[src/rtl/rggen_bit_field_rwc_mc_if.sv]
// Register-block to bit-field connection for rggen fields.
// The register side drives the write strobe; the field side returns its value.
interface rggen_bit_field_if #(
  parameter int WIDTH = 8
);
  logic             valid;
  logic [WIDTH-1:0] write_mask;
  logic [WIDTH-1:0] write_data;
  logic [WIDTH-1:0] read_data;
  logic [WIDTH-1:0] value;

  modport bit_field (
    input  valid, write_mask, write_data,
    output read_data, value
  );

  modport register (
    output valid, write_mask, write_data,
    input  read_data, value
  );
endinterface

[src/rtl/rggen_bit_field_rwc_mc.sv]
// Read/write field with NUM_CLEARS hardware clear sources, each level- or edge-qualified.
// Optional applied-clear counter is enabled by defining RGGEN_RWC_MC_CLEAR_COUNT_EN.
module rggen_bit_field_rwc_mc #(
  parameter int                          WIDTH          = 8,
  parameter logic [WIDTH-1:0]            INITIAL_VALUE  = '0,
  parameter int                          NUM_CLEARS     = 2,
  parameter logic [NUM_CLEARS*WIDTH-1:0] CLEAR_MASK     = '1,
  parameter logic [NUM_CLEARS-1:0]       CLEAR_EDGE     = '0,
  parameter int                          WRITE_PRIORITY = 0
) (
  input  logic                  i_clk,
  input  logic                  i_rst_n,
  rggen_bit_field_if.bit_field  bit_field_if,
  input  logic [NUM_CLEARS-1:0] i_clear,
  output logic [NUM_CLEARS-1:0] o_clear_ack,
  output logic [WIDTH-1:0]      o_value
`ifdef RGGEN_RWC_MC_CLEAR_COUNT_EN
  ,
  output logic [7:0]            o_clear_count
`endif
);
  logic [WIDTH-1:0]      value_q, value_d;
  logic [NUM_CLEARS-1:0] pending_q, pending_d;
  logic [NUM_CLEARS-1:0] clear_prev_q, clear_prev_d;
  logic [NUM_CLEARS-1:0] clear_ack_q, clear_ack_d;
  logic [NUM_CLEARS-1:0] clear_event;
  logic [NUM_CLEARS-1:0] clear_req;
  logic [NUM_CLEARS-1:0] clear_applied;
  logic [WIDTH-1:0]      clear_mask;
  logic [WIDTH-1:0]      write_bits;
  logic                  write_defers;

  // Clear handshake: a request (level, or rising edge) is held as pending until applied;
  // o_clear_ack pulses for one cycle after the edge that applied it. There is no back-pressure.
  always_comb begin
    clear_event  = i_clear & ~(CLEAR_EDGE & clear_prev_q);
    clear_req    = clear_event | pending_q;
    clear_prev_d = i_clear;
    clear_mask   = '0;
    for (int j = 0; j < NUM_CLEARS; j++) begin
      if (clear_req[j]) begin
        clear_mask = clear_mask | CLEAR_MASK[j*WIDTH +: WIDTH];
      end
    end
    write_bits   = bit_field_if.valid ? bit_field_if.write_mask : '0;
    write_defers = (WRITE_PRIORITY != 0) && bit_field_if.valid;

    value_d       = value_q;
    pending_d     = '0;
    clear_applied = '0;
    if (write_defers) begin
      value_d   = (value_q & ~write_bits) | (bit_field_if.write_data & write_bits);
      pending_d = clear_req;
    end else begin
      // Clear bits beat write bits on overlap.
      value_d       = (INITIAL_VALUE & clear_mask)
                    | (bit_field_if.write_data & write_bits & ~clear_mask)
                    | (value_q & ~write_bits & ~clear_mask);
      clear_applied = clear_req;
    end
    clear_ack_d = clear_applied;
  end

  always_ff @(posedge i_clk or negedge i_rst_n) begin
    if (!i_rst_n) begin
      value_q      <= INITIAL_VALUE;
      pending_q    <= '0;
      clear_prev_q <= '0;
      clear_ack_q  <= '0;
    end else begin
      value_q      <= value_d;
      pending_q    <= pending_d;
      clear_prev_q <= clear_prev_d;
      clear_ack_q  <= clear_ack_d;
    end
  end

  assign bit_field_if.read_data = value_q;
  assign bit_field_if.value     = value_q;
  assign o_value                = value_q;
  assign o_clear_ack            = clear_ack_q;

`ifdef RGGEN_RWC_MC_CLEAR_COUNT_EN
  logic [7:0] clear_count_q, clear_count_d;
  logic       count_zero;

  // A full-width write of the initial value resets the count, taking precedence over increments.
  always_comb begin
    count_zero    = bit_field_if.valid && (&bit_field_if.write_mask)
                 && (bit_field_if.write_data == INITIAL_VALUE);
    clear_count_d = clear_count_q;
    if (count_zero) begin
      clear_count_d = 8'h00;
    end else if ((|clear_applied) && (clear_count_q != 8'hFF)) begin
      clear_count_d = clear_count_q + 8'h01;
    end
  end

  always_ff @(posedge i_clk or negedge i_rst_n) begin
    if (!i_rst_n) begin
      clear_count_q <= 8'h00;
    end else begin
      clear_count_q <= clear_count_d;
    end
  end

  assign o_clear_count = clear_count_q;
`endif
endmodule
[src/flat_wrapper.sv]
// flat-port wrapper written by rule: the top's interface ports become plain ports
module rggen_bit_field_rwc_mc_flat 
#(
  parameter int                          WIDTH          = 8,
  parameter logic [WIDTH-1:0]            INITIAL_VALUE  = '0,
  parameter int                          NUM_CLEARS     = 2,
  parameter logic [NUM_CLEARS*WIDTH-1:0] CLEAR_MASK     = '1,
  parameter logic [NUM_CLEARS-1:0]       CLEAR_EDGE     = '0,
  parameter int                          WRITE_PRIORITY = 0
)
  (i_clk, i_rst_n, i_clear, o_clear_ack, o_value, bit_field_if_valid, bit_field_if_write_mask, bit_field_if_write_data, bit_field_if_read_data, bit_field_if_value);
  rggen_bit_field_if #(.WIDTH(WIDTH)) bit_field_if_i ();
  input  logic i_clk;
  input  logic i_rst_n;
  input  logic [NUM_CLEARS-1:0] i_clear;
  output logic [NUM_CLEARS-1:0] o_clear_ack;
  output logic [WIDTH-1:0] o_value;
  input wire logic [$bits(bit_field_if_i.valid)-1:0] bit_field_if_valid;
  input wire logic [$bits(bit_field_if_i.write_mask)-1:0] bit_field_if_write_mask;
  input wire logic [$bits(bit_field_if_i.write_data)-1:0] bit_field_if_write_data;
  output wire logic [$bits(bit_field_if_i.read_data)-1:0] bit_field_if_read_data;
  output wire logic [$bits(bit_field_if_i.value)-1:0] bit_field_if_value;
  assign bit_field_if_i.valid = bit_field_if_valid;
  assign bit_field_if_i.write_mask = bit_field_if_write_mask;
  assign bit_field_if_i.write_data = bit_field_if_write_data;
  assign bit_field_if_read_data = bit_field_if_i.read_data;
  assign bit_field_if_value = bit_field_if_i.value;
  rggen_bit_field_rwc_mc #(.WIDTH(WIDTH), .INITIAL_VALUE(INITIAL_VALUE), .NUM_CLEARS(NUM_CLEARS), .CLEAR_MASK(CLEAR_MASK), .CLEAR_EDGE(CLEAR_EDGE), .WRITE_PRIORITY(WRITE_PRIORITY)) u_core (.i_clk(i_clk), .i_rst_n(i_rst_n), .bit_field_if(bit_field_if_i), .i_clear(i_clear), .o_clear_ack(o_clear_ack), .o_value(o_value));
endmodule
[config.mk]
export PLATFORM = ihp-sg13g2
export DESIGN_NAME = rggen_bit_field_rwc_mc_flat
export DESIGN_NICKNAME = d
export VERILOG_FILES = /design/src/rtl/rggen_bit_field_rwc_mc_if.sv /design/src/rtl/rggen_bit_field_rwc_mc.sv /design/src/flat_wrapper.sv
export SDC_FILE = /design/constraint.sdc
export NUM_CORES = 1
export LEC_CHECK = 0
export BUFFER_PORTS_ARGS = -buffer_cell sg13g2_buf_2
export CAP_MARGIN = 15
export CORE_AREA = 22 22 85 88
export CTS_CLUSTER_SIZE = 8
export DETAILED_ROUTE_END_ITERATION = 10
export DIE_AREA = 0 0 107 110
export HOLD_SLACK_MARGIN = 0.06
export PLACE_DENSITY = 0.62
export SLEW_MARGIN = 0
export SYNTH_ARGS = -nofsm -noshare
export SYNTH_HDL_FRONTEND = slang
export SYNTH_SLANG_ARGS = --single-unit
[constraint.sdc]
create_clock -name i_clk -period 1.42 [get_ports i_clk]
set_input_delay 0.284 -clock i_clk [delete_from_list [all_inputs] [get_ports i_clk]]
set_output_delay 0.284 -clock i_clk [all_outputs]
set_load 0.1 [all_outputs]
==> metrics list, run 1 <==
* Cell area after placement: 1250 um^2
* Routed length per instance: 27.9 um
- Layout area overhead: 28.2%
* TritonCTS sink count: 10
* Initial antenna violation count: 0
- The number of max-fanout violations in the final report came to 0.
* Pin count of the biggest net entering global routing: 9
- Category of the worst setup path capture point: output pin
* Number of gates given a new drive strength after cts: 0
* Routed wire length: 2.65 mm
- Total GRT Usage: 0.0321
- Largest fanout on the critical path: 4
* Critical path launch point type: flip-flop
- Final number of hold-violating endpoints: 0
- Setup repair after global routing left no endpoint under its margin.
- Clock tree buffer depth: 2
- Clock-pin slew of the registers on the worst-case setup and hold paths: 50 ps
* Relative slew margins: 0.895
* Final Cycle Share: 0.631
- Post-route standard cell area excluding fillers: 1280 um^2
- Count of unique library cells instantiated by Yosys: 9
- Share of cells above drive strength 1: 0.621
- NumNets Final: 118
* Buffer count from post-CTS setup fixing: 0
- Logic gate share of total power: 0.188
- Setup violations remaining at the end of the flow were counted as 0.
- Part of the power in the clock network: 0.162
- Area of the die: 11800 um^2
- Worst min path class: in2reg
* Power per standard cell area: 467 nW/um^2
- Summed over all cells, the static leakage comes to 178 nW.
* Layout fillers: 286
- Top cell family by delay on the critical path: buffers and inverters
- Across the routed clock network, the largest skew measured is 0 ps.
* Net switching component of the power: 0.000140 W
- In this run, the number of DRC markers left after iteration 0 of detailed routing was 21.
* Internal portion of total power: 0.000456 W
- Port buffering added 46 buffers.
- STA puts the critical path data required time at 1140 ps.
- Number of diodes added for antenna fixing: 0
- Quantity of hold-fixing buffers added after cts: 0
- Average instance area after synthesis: 16.3 um^2
- RePlAce Congestion: 0.554
* Floorplan die height: 110 um
* DRC Markers: 0
* Count of buffer and inverter cells on the critical path: 1
- VDD sags by at most 2310 uV.
- Total negative setup slack: 0 ps
* Clock network latency to the later pin of the worst-skew pair: 160 ps
- Slowest stage cell, crit path: sg13g2_buf_2
* Top-Level Pins: 47
- TritonCTS built the clock tree.
- For this run, the detailed router's first-pass iteration total came to 2.
* Post-DRT Antenna Nets: 0
* Critical path start-end classification: reg2out
- Register bit total from synthesis: 10
* HPWL Detailed: 2.36 mm
* Total core area: 4040 um^2
- Outcome: finished, final reports clean
- Global-route wire length before repair: 3.78 mm
- After global routing the overflow that remains totals 0.
* Sequential cell fraction of total power: 0.650
* Net switching share of the total power: 0.235
- Critical Path AT: 610 ps
- Proportion of synthesized chip area in sequential cells: 0.492
- Summing every instance area after synthesis gives 996 um^2.
- Across all layers, the routed design uses 451 vias.
- In this design, the stage delay of the slowest critical-path cell is 230 ps.
* Via count of the first global-routing pass: 476
- The critical path goes through buf_2.
- Using the TritonRoute via totals, the vias-per-cell ratio works out to 4.75.
- Tap insertion was completed with 0 tapcells.
* Number of placement rows: 17
- The number of nets in the synthesized netlist is 82.
- Clock tree synthesis inserted a total of 3 buffers.
- Count of max-cap constraint violations: 0
* Final critical-path required period: 896 ps
- Initial Util: 0.247
- Die width: 107 um
- Cells after Synth: 61
- Timing would allow up to 1120 MHz.
* Ys Warns: 1
* Depth of the CTS H-tree: 1
* Slew at the pin closest to its max-slew limit: 264 ps
- Root buffer cell: sg13g2_buf_2
* Number of pins with negative max-slew slack in the final report: 0
==> layer usage <==
layer   track usage  up-vias  wire [um]  part of all wire
Metal3       0.0436        0       1070              0.41
Metal2       0.0899      192       1580              0.59
Metal1            -      259          -                 -
Metal5            0        -          0                 0
Metal4            0        0          0                 0
==> path summary, 6_finish.rpt <==
kind | end | depth (start not counted) | startpoint | slack [ps]
setup / recovery | o_value[0] | 1 | u_core.bit_field_if.read_data[0]$_DFF_PN0_ | 520
hold / removal | u_core.o_clear_ack[1]$_DFF_PN0_ | 1 | i_clear[1] | 210
setup reg to reg | u_core.bit_field_if.read_data[0]$_DFF_PN0_ | 2 | u_core.bit_field_if.read_data[0]$_DFF_PN0_ | 930
hold reg to reg | u_core.bit_field_if.read_data[2]$_DFF_PN0_ | 2 | u_core.bit_field_if.read_data[2]$_DFF_PN0_ | 340
max in group asynchronous | u_core.bit_field_if.read_data[4]$_DFF_PN0_ | 2 | i_rst_n | 850
min in group asynchronous | u_core.bit_field_if.read_data[6]$_DFF_PN0_ | 1 | i_rst_n | 320
==> power by group through the flow <==
stage | clock [W] | combinational, W | sequential [W]
floorplan | 0 | 0.0000573 | 0.000419
global placement | 0 | 0.000112 | 0.000394
detailed placement | 0 | 0.000113 | 0.000394
CTS | 0.000101 | 0.000113 | 0.000388
global route | 0.000109 | 0.000118 | 0.000388
finish | 0.0000966 | 0.000112 | 0.000388
==> layout make-up <==
type | instances | area (um^2) | area share
Clock buffer | 3 | 27.2 | 0.0213
Timing Repair Buffer | 49 | 439 | 0.344
Multi-Input combinational cell | 33 | 321 | 0.251
Sequential cell | 10 | 490 | 0.384
==> kinds of logic after synthesis <==
| kind of cell | after synthesis | share of synthesized area |
|---|---|---|
| compound gates | 8 | 0.117 |
| buf+inv | 18 | 0.186 |
| flops | 10 | 0.492 |
| simple gates | 25 | 0.206 |
==> cell usage after synthesis <==
cell type / number / area, um^2
sg13g2_a21oi_2: 8 / 116
sg13g2_buf_1: 16 / 116
sg13g2_buf_16: 1 / 45.4
sg13g2_buf_8: 1 / 23.6
sg13g2_dfrbpq_1: 10 / 490
sg13g2_nand2_1: 14 / 102
sg13g2_nand2_2: 2 / 21.8
sg13g2_nand3_1: 8 / 72.6
sg13g2_or2_1: 1 / 9.07
==> sequential cells by signal, summed over array words and instances, names as in the netlist <==
signal / count
u_core.bit_field_if.read_data: 8
u_core.o_clear_ack: 2
==> metrics by stage <==
| stage | instances | worst slack [ps] | power (W) | hold WS (ps) | util |
|---|---|---|---|---|---|
| 2_1_floorplan | 61 | 258 | 0.000476 | 316 | - |
| 3_3_place_gp | 92 | 606 | 0.000506 | 320 | 0.309 |
| 3_5_place_dp | 92 | 565 | 0.000507 | 327 | 0.309 |
| 4_1_cts | 95 | 510 | 0.000602 | 208 | 0.316 |
| 5_1_grt | 95 | 476 | 0.000615 | 199 | 0.316 |
| 6_report | 95 | 524 | 0.000597 | 212 | 0.316 |
==> cell usage in the layout, fill, tap and decap left out <==
| master | Yosys | final |
|---|---|---|
| sg13g2_or2_1 | 1 | 1 |
| sg13g2_nand2_2 | 2 | 2 |
| sg13g2_buf_2 | 0 | 49 |
| sg13g2_nand3_1 | 8 | 8 |
| sg13g2_dfrbpq_1 | 10 | 10 |
| sg13g2_buf_1 | 16 | 3 |
| sg13g2_a21oi_2 | 8 | 8 |
| sg13g2_nand2_1 | 14 | 14 |
(Power assumes the default switching activity.)
==> run 2: changes to the inputs <==
Settings changed: ABC_AREA from default to 1, PLACE_DENSITY 0.62 to 0.67.
Clock period 1.42 ns to 0.8 ns, I/O delays scaled along.
==> run 2 against run 1 <==
Register-to-register slack got worse by 640 ps. Flip-flop and latch count unchanged. Clock skew unchanged. Non-clock buffer count increased by 1. Combinational power increased by 150%.
==> metrics list, run 2 <==
- Commonest non-fill, non-tap cell in the layout: sg13g2_buf_2
- Register-to-Register Setup Slack: 290 ps
- Fraction of synthesized cell area taken by the top area cell type: 0.448
* Cells on Worst Hold Path: 1
* Beginning of the critical path: u_core.bit_field_if.read_data[6]$_DFF_PN0_
- After detailed routing, the total wire length is 2.70 mm.
- Top-Level Pins: 47
* NumNets Final: 143
- Final number of hold-violating endpoints: 0
- DRC Markers: 0
- Root buffer cell: sg13g2_buf_2
* First-pass iteration count of the detailed router: 2
- Total negative setup slack: 0 ps
- Leaving out fill and tap cells, the most frequent cells in the layout are sg13g2_buf_2, sg13g2_nand2_1, sg13g2_inv_1.
- The number of clock buffers added by TritonCTS is 3.
- Outcome: finished, final reports clean
- Number of gates given a new drive strength after cts: 0
* Levels on crit path: 1
- 0 antenna diodes ended up in the layout.
* Pin count of the biggest net entering global routing: 9
- The number of max-fanout violations in the final report is 0.
* Layout area overhead: 31.5%
* Slew at the pin closest to its max-slew limit: 220 ps
- Routed length per instance: 22.3 um
- Area of the die: 11800 um^2
- Setup violations remaining at the end of the flow were counted as 0.
- Number of placement rows: 17
* Initial antenna violation count: 0
* Sequential cell area in the final layout: 504 um^2
* Top cell family by delay on the critical path: buffers and inverters
- TritonCTS built the clock tree.
- Once the clock tree was built, the setup fixing pass inserted 0 buffers.
* Count of max-cap constraint violations: 0
- IR analysis of the VDD net gives a maximum drop of 7660 uV.
* Count of unique library cells instantiated by Yosys: 10
- In this run the static leakage power is 170 nW.
* Number of design-rule violations left by the first detailed-router iteration: 26
- Dominant combinational cell family by area after synthesis: simple AND/OR/NAND/NOR gates
- Data on the critical path is required at its endpoint by 640 ps.
- At the later pin of the worst-skew pair, clock insertion delay measures 150 ps.
* HPWL Detailed: 2.34 mm
- In this run the horizontal extent of the chip is 107 um.
- Clock-pin slew of the registers on the worst-case setup and hold paths: 60 ps
- Share of cells above drive strength 1: 0.554
- RSZ-0062 raised after global routing: yes
- Timing analysis after detailed placement gives a worst setup slack of 133 ps.
* Cell taking the most area after synthesis: sg13g2_dfrbpq_1
- Number of pins with negative max-slew slack in the final report: 0
- Count of buffer and inverter cells on the critical path: 1
- In this run the critical register-to-register path is launched from u_core.bit_field_if.read_data[4]$_DFF_PN0_.
* Register bit total from synthesis: 10
* Depth of the CTS H-tree: 1
* Ys flop type: sg13g2_dfrbpq_1
* Global-route wire length before repair: 3.98 mm
- Counting along the longest clock path gives a buffer depth of 2.
- Tapcells: 0
- Post-synth top cells: sg13g2_nand2_1, sg13g2_buf_1, sg13g2_inv_1
- The worst hold path belongs to the class in2reg.
* DR vias: 522
- Termination of the worst setup path: bit_field_if_value[6]
* Critical path launch point type: flip-flop
- Largest fanout on the critical path: 4
- The number of nets in the synthesized netlist is 105.
- Via count of the first global-routing pass: 550
- Dividing the detail-routed via count by the number of cells gives 4.31.
- RR Endpoint: u_core.bit_field_if.read_data[4]$_DFF_PN0_
- Proportion of synthesized area in mux cells: 0
* Worst-case reg-to-reg path depth: 4
* Series of cell instances along the critical path: buf_2
- Area of the multi-input gates: 345 um^2
- Final Cycle Share: 0.961
* Most numerous cell in the Yosys netlist: sg13g2_nand2_1
* Floorplan die height: 110 um
- By area the synthesized netlist is led by sg13g2_dfrbpq_1, sg13g2_nand2_1, sg13g2_buf_1, sg13g2_inv_1, sg13g2_nand3_1.
* Relative slew margins: 0.912
- Cells after Synth: 84
* Critical path start-end classification: reg2out
* Total gr overflow: 0
* Quantity of hold-fixing buffers added after cts: 0
- Average instance area after synthesis: 13.0 um^2
* CP max stage delay: 230 ps
- CTS saw 10 sinks.
- The detail route stage leaves a number of antenna-violating nets equal to 0.
- Total GRT Usage: 0.0333
- Once routing completed, OpenROAD measured the worst setup slack at 30.8 ps.
* Fmax achieved: 1300 MHz
* Fraction of the mapped netlist area in simple logic gates: 0.315
* Critical Path AT: 610 ps
- Max FFs per register: 8
- The congestion estimate from routability-driven global placement came to 0.499.
- Ys Warns: 1
- After filler insertion, the fill cell instance count of the layout stands at 278.
- Final worst clock skew: 0 ps
- The area fraction in compound gates after synthesis was 0.
- The slowest stage of the critical path belongs to the cell sg13g2_buf_2.
- Number of buffers added on ports: 46
* Category of the worst setup path capture point: output pin
- Power per standard cell area: 814 nW/um^2
* Post-layout util: 0.356
* Total core area: 4040 um^2
- Of the total synthesized cell area, the portion taken by XOR and XNOR cells is 0.
- The worst path in the final design needs a cycle of 769 ps, including I/O delays and setup.
- For this configuration, the core starts out at a cell density of 0.271.
* Proportion of synthesized chip area in sequential cells: 0.448
- Cell area after technology mapping: 1090 um^2
## run 2: through the flow
stage	power, W	std cells	hold slack [ps]	cell area [um^2]
after floorplan	0.000926	84	192	1140
after global placement	0.000992	117	263	1400
after detailed placement	0.000994	117	262	1400
after CTS	0.00118	121	92.8	1440
after global routing	0.00121	121	81.7	1440
final	0.00117	121	98.0	1440
## run 2: area by class of cell
cell class	instances	area share
Clock buffer	4	0.0240
Inverter	16	0.0681
Multi-Input combinational cell	41	0.240
Sequential cell	10	0.351
Timing Repair Buffer	50	0.318
## run 2: layer usage
metal | wire, um | part of all wire | GRT usage | vias to the layer above
Metal3 | 1000 | 0.37 | 0.0427 | 2
Metal1 | - | - | - | 311
Metal2 | 1680 | 0.62 | 0.0968 | 209
Metal5 | 0 | 0 | 0 | -
Metal4 | 21 | 0.0078 | 0 | 0
## run 2: logic make-up (layout without fill, tap and decap cells)
group                  after synthesis  after routing
AND/OR/NAND/NOR                     41             41
buffers and inverters               33             70
flip-flops                          10             10
## run 2: how the worst min path moves through the flow
stage | start | to | slack (ps)
finish | i_clear[1] | u_core.o_clear_ack[1]$_DFF_PN0_ | 100
global route | i_clear[1] | u_core.o_clear_ack[1]$_DFF_PN0_ | 80
CTS | i_clear[1] | u_core.o_clear_ack[1]$_DFF_PN0_ | 90
detailed placement | i_clear[1] | u_core.o_clear_ack[1]$_DFF_PN0_ | 260
global placement | i_clear[1] | u_core.o_clear_ack[1]$_DFF_PN0_ | 260
floorplan | i_clear[0] | u_core.o_clear_ack[0]$_DFF_PN0_ | 190
## run 2: where the power goes
group / switching, W / internal [W] / total [W]
registers: 0.00000859 / 0.000693 / 0.000702
clock network: 0.000101 / 0.0000885 / 0.000190
logic: 0.000204 / 0.0000745 / 0.000279
==> run 3: changes to the inputs <==
Settings changed: PLACE_DENSITY 0.67 to 0.65, SKIP_CTS_REPAIR_TIMING from default to 1.
Clock period 0.8 ns to 1 ns, I/O delays scaled along.
==> run 3 against run 2 <==
Register-to-register slack improved by 190 ps. Wire length decreased by 1.0%. Largest power group unchanged. Critical path depth unchanged. Clock power fell by 14%. Die area unchanged. Flip-flop and latch count did not move. Final area shrank 1.9%.
==> metrics list, run 3 (synthesis results as in run 2) <==
- Outcome: finished, final reports clean
* Clock-pin slew of the registers on the worst-case setup and hold paths: 70 ps
- The number of buffers and inverters on the critical path is 1.
* Floorplan die height: 110 um
- For this configuration, the core starts out at a cell density of 0.271.
* Clock tree buffer depth: 2
- Of the available clock period, the critical path in the final layout requires 0.815.
* Number of diodes added for antenna fixing: 0
* Area of the multi-input gates: 345 um^2
* Root buffer cell: sg13g2_buf_2
- Via count of the first global-routing pass: 551
* Area of the die: 11800 um^2
- Top cell family by delay on the critical path: buffers and inverters
- Total core area: 4040 um^2
- First-pass iteration count of the detailed router: 3
- The floorplan has 17 rows.
* Setup-violating endpoint count in the final report: 0
* Total routed wire length on the Metal2 layer: 1.56 mm
- The worst setup path is captured at an output pin.
- In the routed layout, each cell is associated on average with a via count of 4.30.
- The worst register-to-register path has a depth of 4.
- Clock tree from TritonCTS: built
- TritonCTS sink count: 10
- Pin count of the biggest net entering global routing: 9
- The worst-case IR drop observed on VDD is 2620 uV.
* Fmax achieved: 1230 MHz
- Number of buffers added on ports: 46
* Number of pins with negative max-slew slack in the final report: 0
- Layout area overhead: 29.0%
- Critical path start-end classification: reg2out
- DR vias: 516
* Routed length on Metal4: 0 um
* Required arrival time at the worst endpoint: 800 ps
- RePlAce Congestion: 0.531
- The first global-routing pass estimated 3.78 mm of wire.
- DRC Markers: 0
* Worst hold start: i_clear[1]
* HPWL Detailed: 2.31 mm
- Tapcells: 0
* Relative slew margins: 0.912
- Layout fillers: 278
- The worst setup path is launched from a flip-flop.
- Largest fanout on the critical path: 4
* LEAKAGE: 171 nW
- Summed over all layers, the routed wires come to 2.67 mm.
* Beginning of the worst register-to-register path: u_core.bit_field_if.read_data[7]$_DFF_PN0_
- Number of max-fanout violations in the final report: 0
- Data on the critical path arrives at its endpoint at 610 ps.
- Instance count after placement with tap cells included: 116
- Sequential cell area in the final layout: 494 um^2
- Summed over all layers, the global routing overflow is 0.
* Depth of the CTS H-tree: 1
* Routed length per instance: 22.3 um
- Slew at the pin closest to its max-slew limit: 220 ps
- The net count of the finished layout is 142.
- Slowest stage cell, crit path: sg13g2_buf_2
- The worst hold path terminates at u_core.o_clear_ack[1]$_DFF_PN0_.
- Post-layout util: 0.349
* Detailed-routed wire length on Metal3: 1.12 mm
* Top-Level Pins: 47
- Final critical-path required period: 815 ps
- In the layout the commonest cells are sg13g2_buf_2, sg13g2_nand2_1, sg13g2_inv_1.
* Cts bufs inserted: 3
* Count of max-cap constraint violations: 0
* Post-DRT Antenna Nets: 0
* Clock network latency to the later pin of the worst-skew pair: 160 ps
- The register with the most flip-flops in the layout has 8 of them.
* Worst min path class: in2reg
- Worst hold slack after final layout: 126 ps
- RR Endpoint: u_core.bit_field_if.read_data[7]$_DFF_PN0_
- Setup repair after global routing left no endpoint under its margin.
- Cells on Worst Hold Path: 1
- Initial antenna violation count: 0
- In this design, the stage delay of the slowest critical-path cell is 230 ps.
- In the global route stage, overall resource usage came out at 0.0314.
- The detailed router finished its first iteration with 18 violations.
- Setup total negative slack on the finished layout was measured at 0 ps.
- Between clock sinks in the finished design, the worst skew comes to 0 ps.
- Die width: 107 um
- Power per standard cell area: 667 nW/um^2
- Final standard cell count with taps included and fillers excluded: 120
* Register-to-Register Setup Slack: 480 ps
- The signal on the critical path passes through buf_2.
- Of the cells placed in the final design, the portion with a size suffix greater than 1 is 0.492.
- The total count of hold-check failures in the final report is 0.
- The library cell used most frequently in the layout, excluding fill and tap cells, is sg13g2_buf_2.
* Total Power Consumption: 0.000941 W
[run 3: area by class of cell]
cell class              count  share of cell area
flip-flops and latches     10               0.350
multi-input cells          41               0.244
clock buffers               4              0.0244
repair buffers             49               0.312
inverters                  16              0.0694
[run 3: worst register-to-register path: cells and delay by family (launching register included)]
kind | cells | stage delay, ps
and+or+nand+nor | 3 | 140
DFF | 1 | 220
buffers and inverters | 1 | 40
[run 3: where the power goes]
group,total [W],switching [W],internal (W)
logic,0.000220,0.000163,0.0000572
clock network,0.000163,0.0000918,0.0000711
registers,0.000557,0.00000650,0.000551
total,0.000941,0.000262,0.000679
[run 3: stage by stage]
stage | setup slack, ps | cell area, um^2
5_1_grt | 129 | 1410
3_3_place_gp | 274 | 1380
2_1_floorplan | -77.6 | 1100
3_5_place_dp | 253 | 1380
4_1_cts | 174 | 1410
6_report | 185 | 1410
[run 3: how the worst max path moves through the flow]
stage / from / cells past startpoint / to
final: u_core.bit_field_if.read_data[4]$_DFF_PN0_ / 1 / bit_field_if_value[4]
after global routing: u_core.bit_field_if.read_data[4]$_DFF_PN0_ / 1 / bit_field_if_read_data[4]
after CTS: u_core.bit_field_if.read_data[2]$_DFF_PN0_ / 1 / bit_field_if_read_data[2]
after detailed placement: bit_field_if_valid / 6 / u_core.bit_field_if.read_data[7]$_DFF_PN0_
after global placement: bit_field_if_valid / 6 / u_core.bit_field_if.read_data[4]$_DFF_PN0_
after floorplan: u_core.bit_field_if.read_data[0]$_DFF_PN0_ / 1 / bit_field_if_value[0]
[run 3: layer usage]
| metal | vias to the layer above | part of all wire | global-route usage |
|---|---|---|---|
| Metal5 | - | 0 | 0 |
| Metal4 | 0 | 0 | 0 |
| Metal3 | 0 | 0.42 | 0.0468 |
| Metal2 | 206 | 0.58 | 0.0825 |
| Metal1 | 310 | - | - |
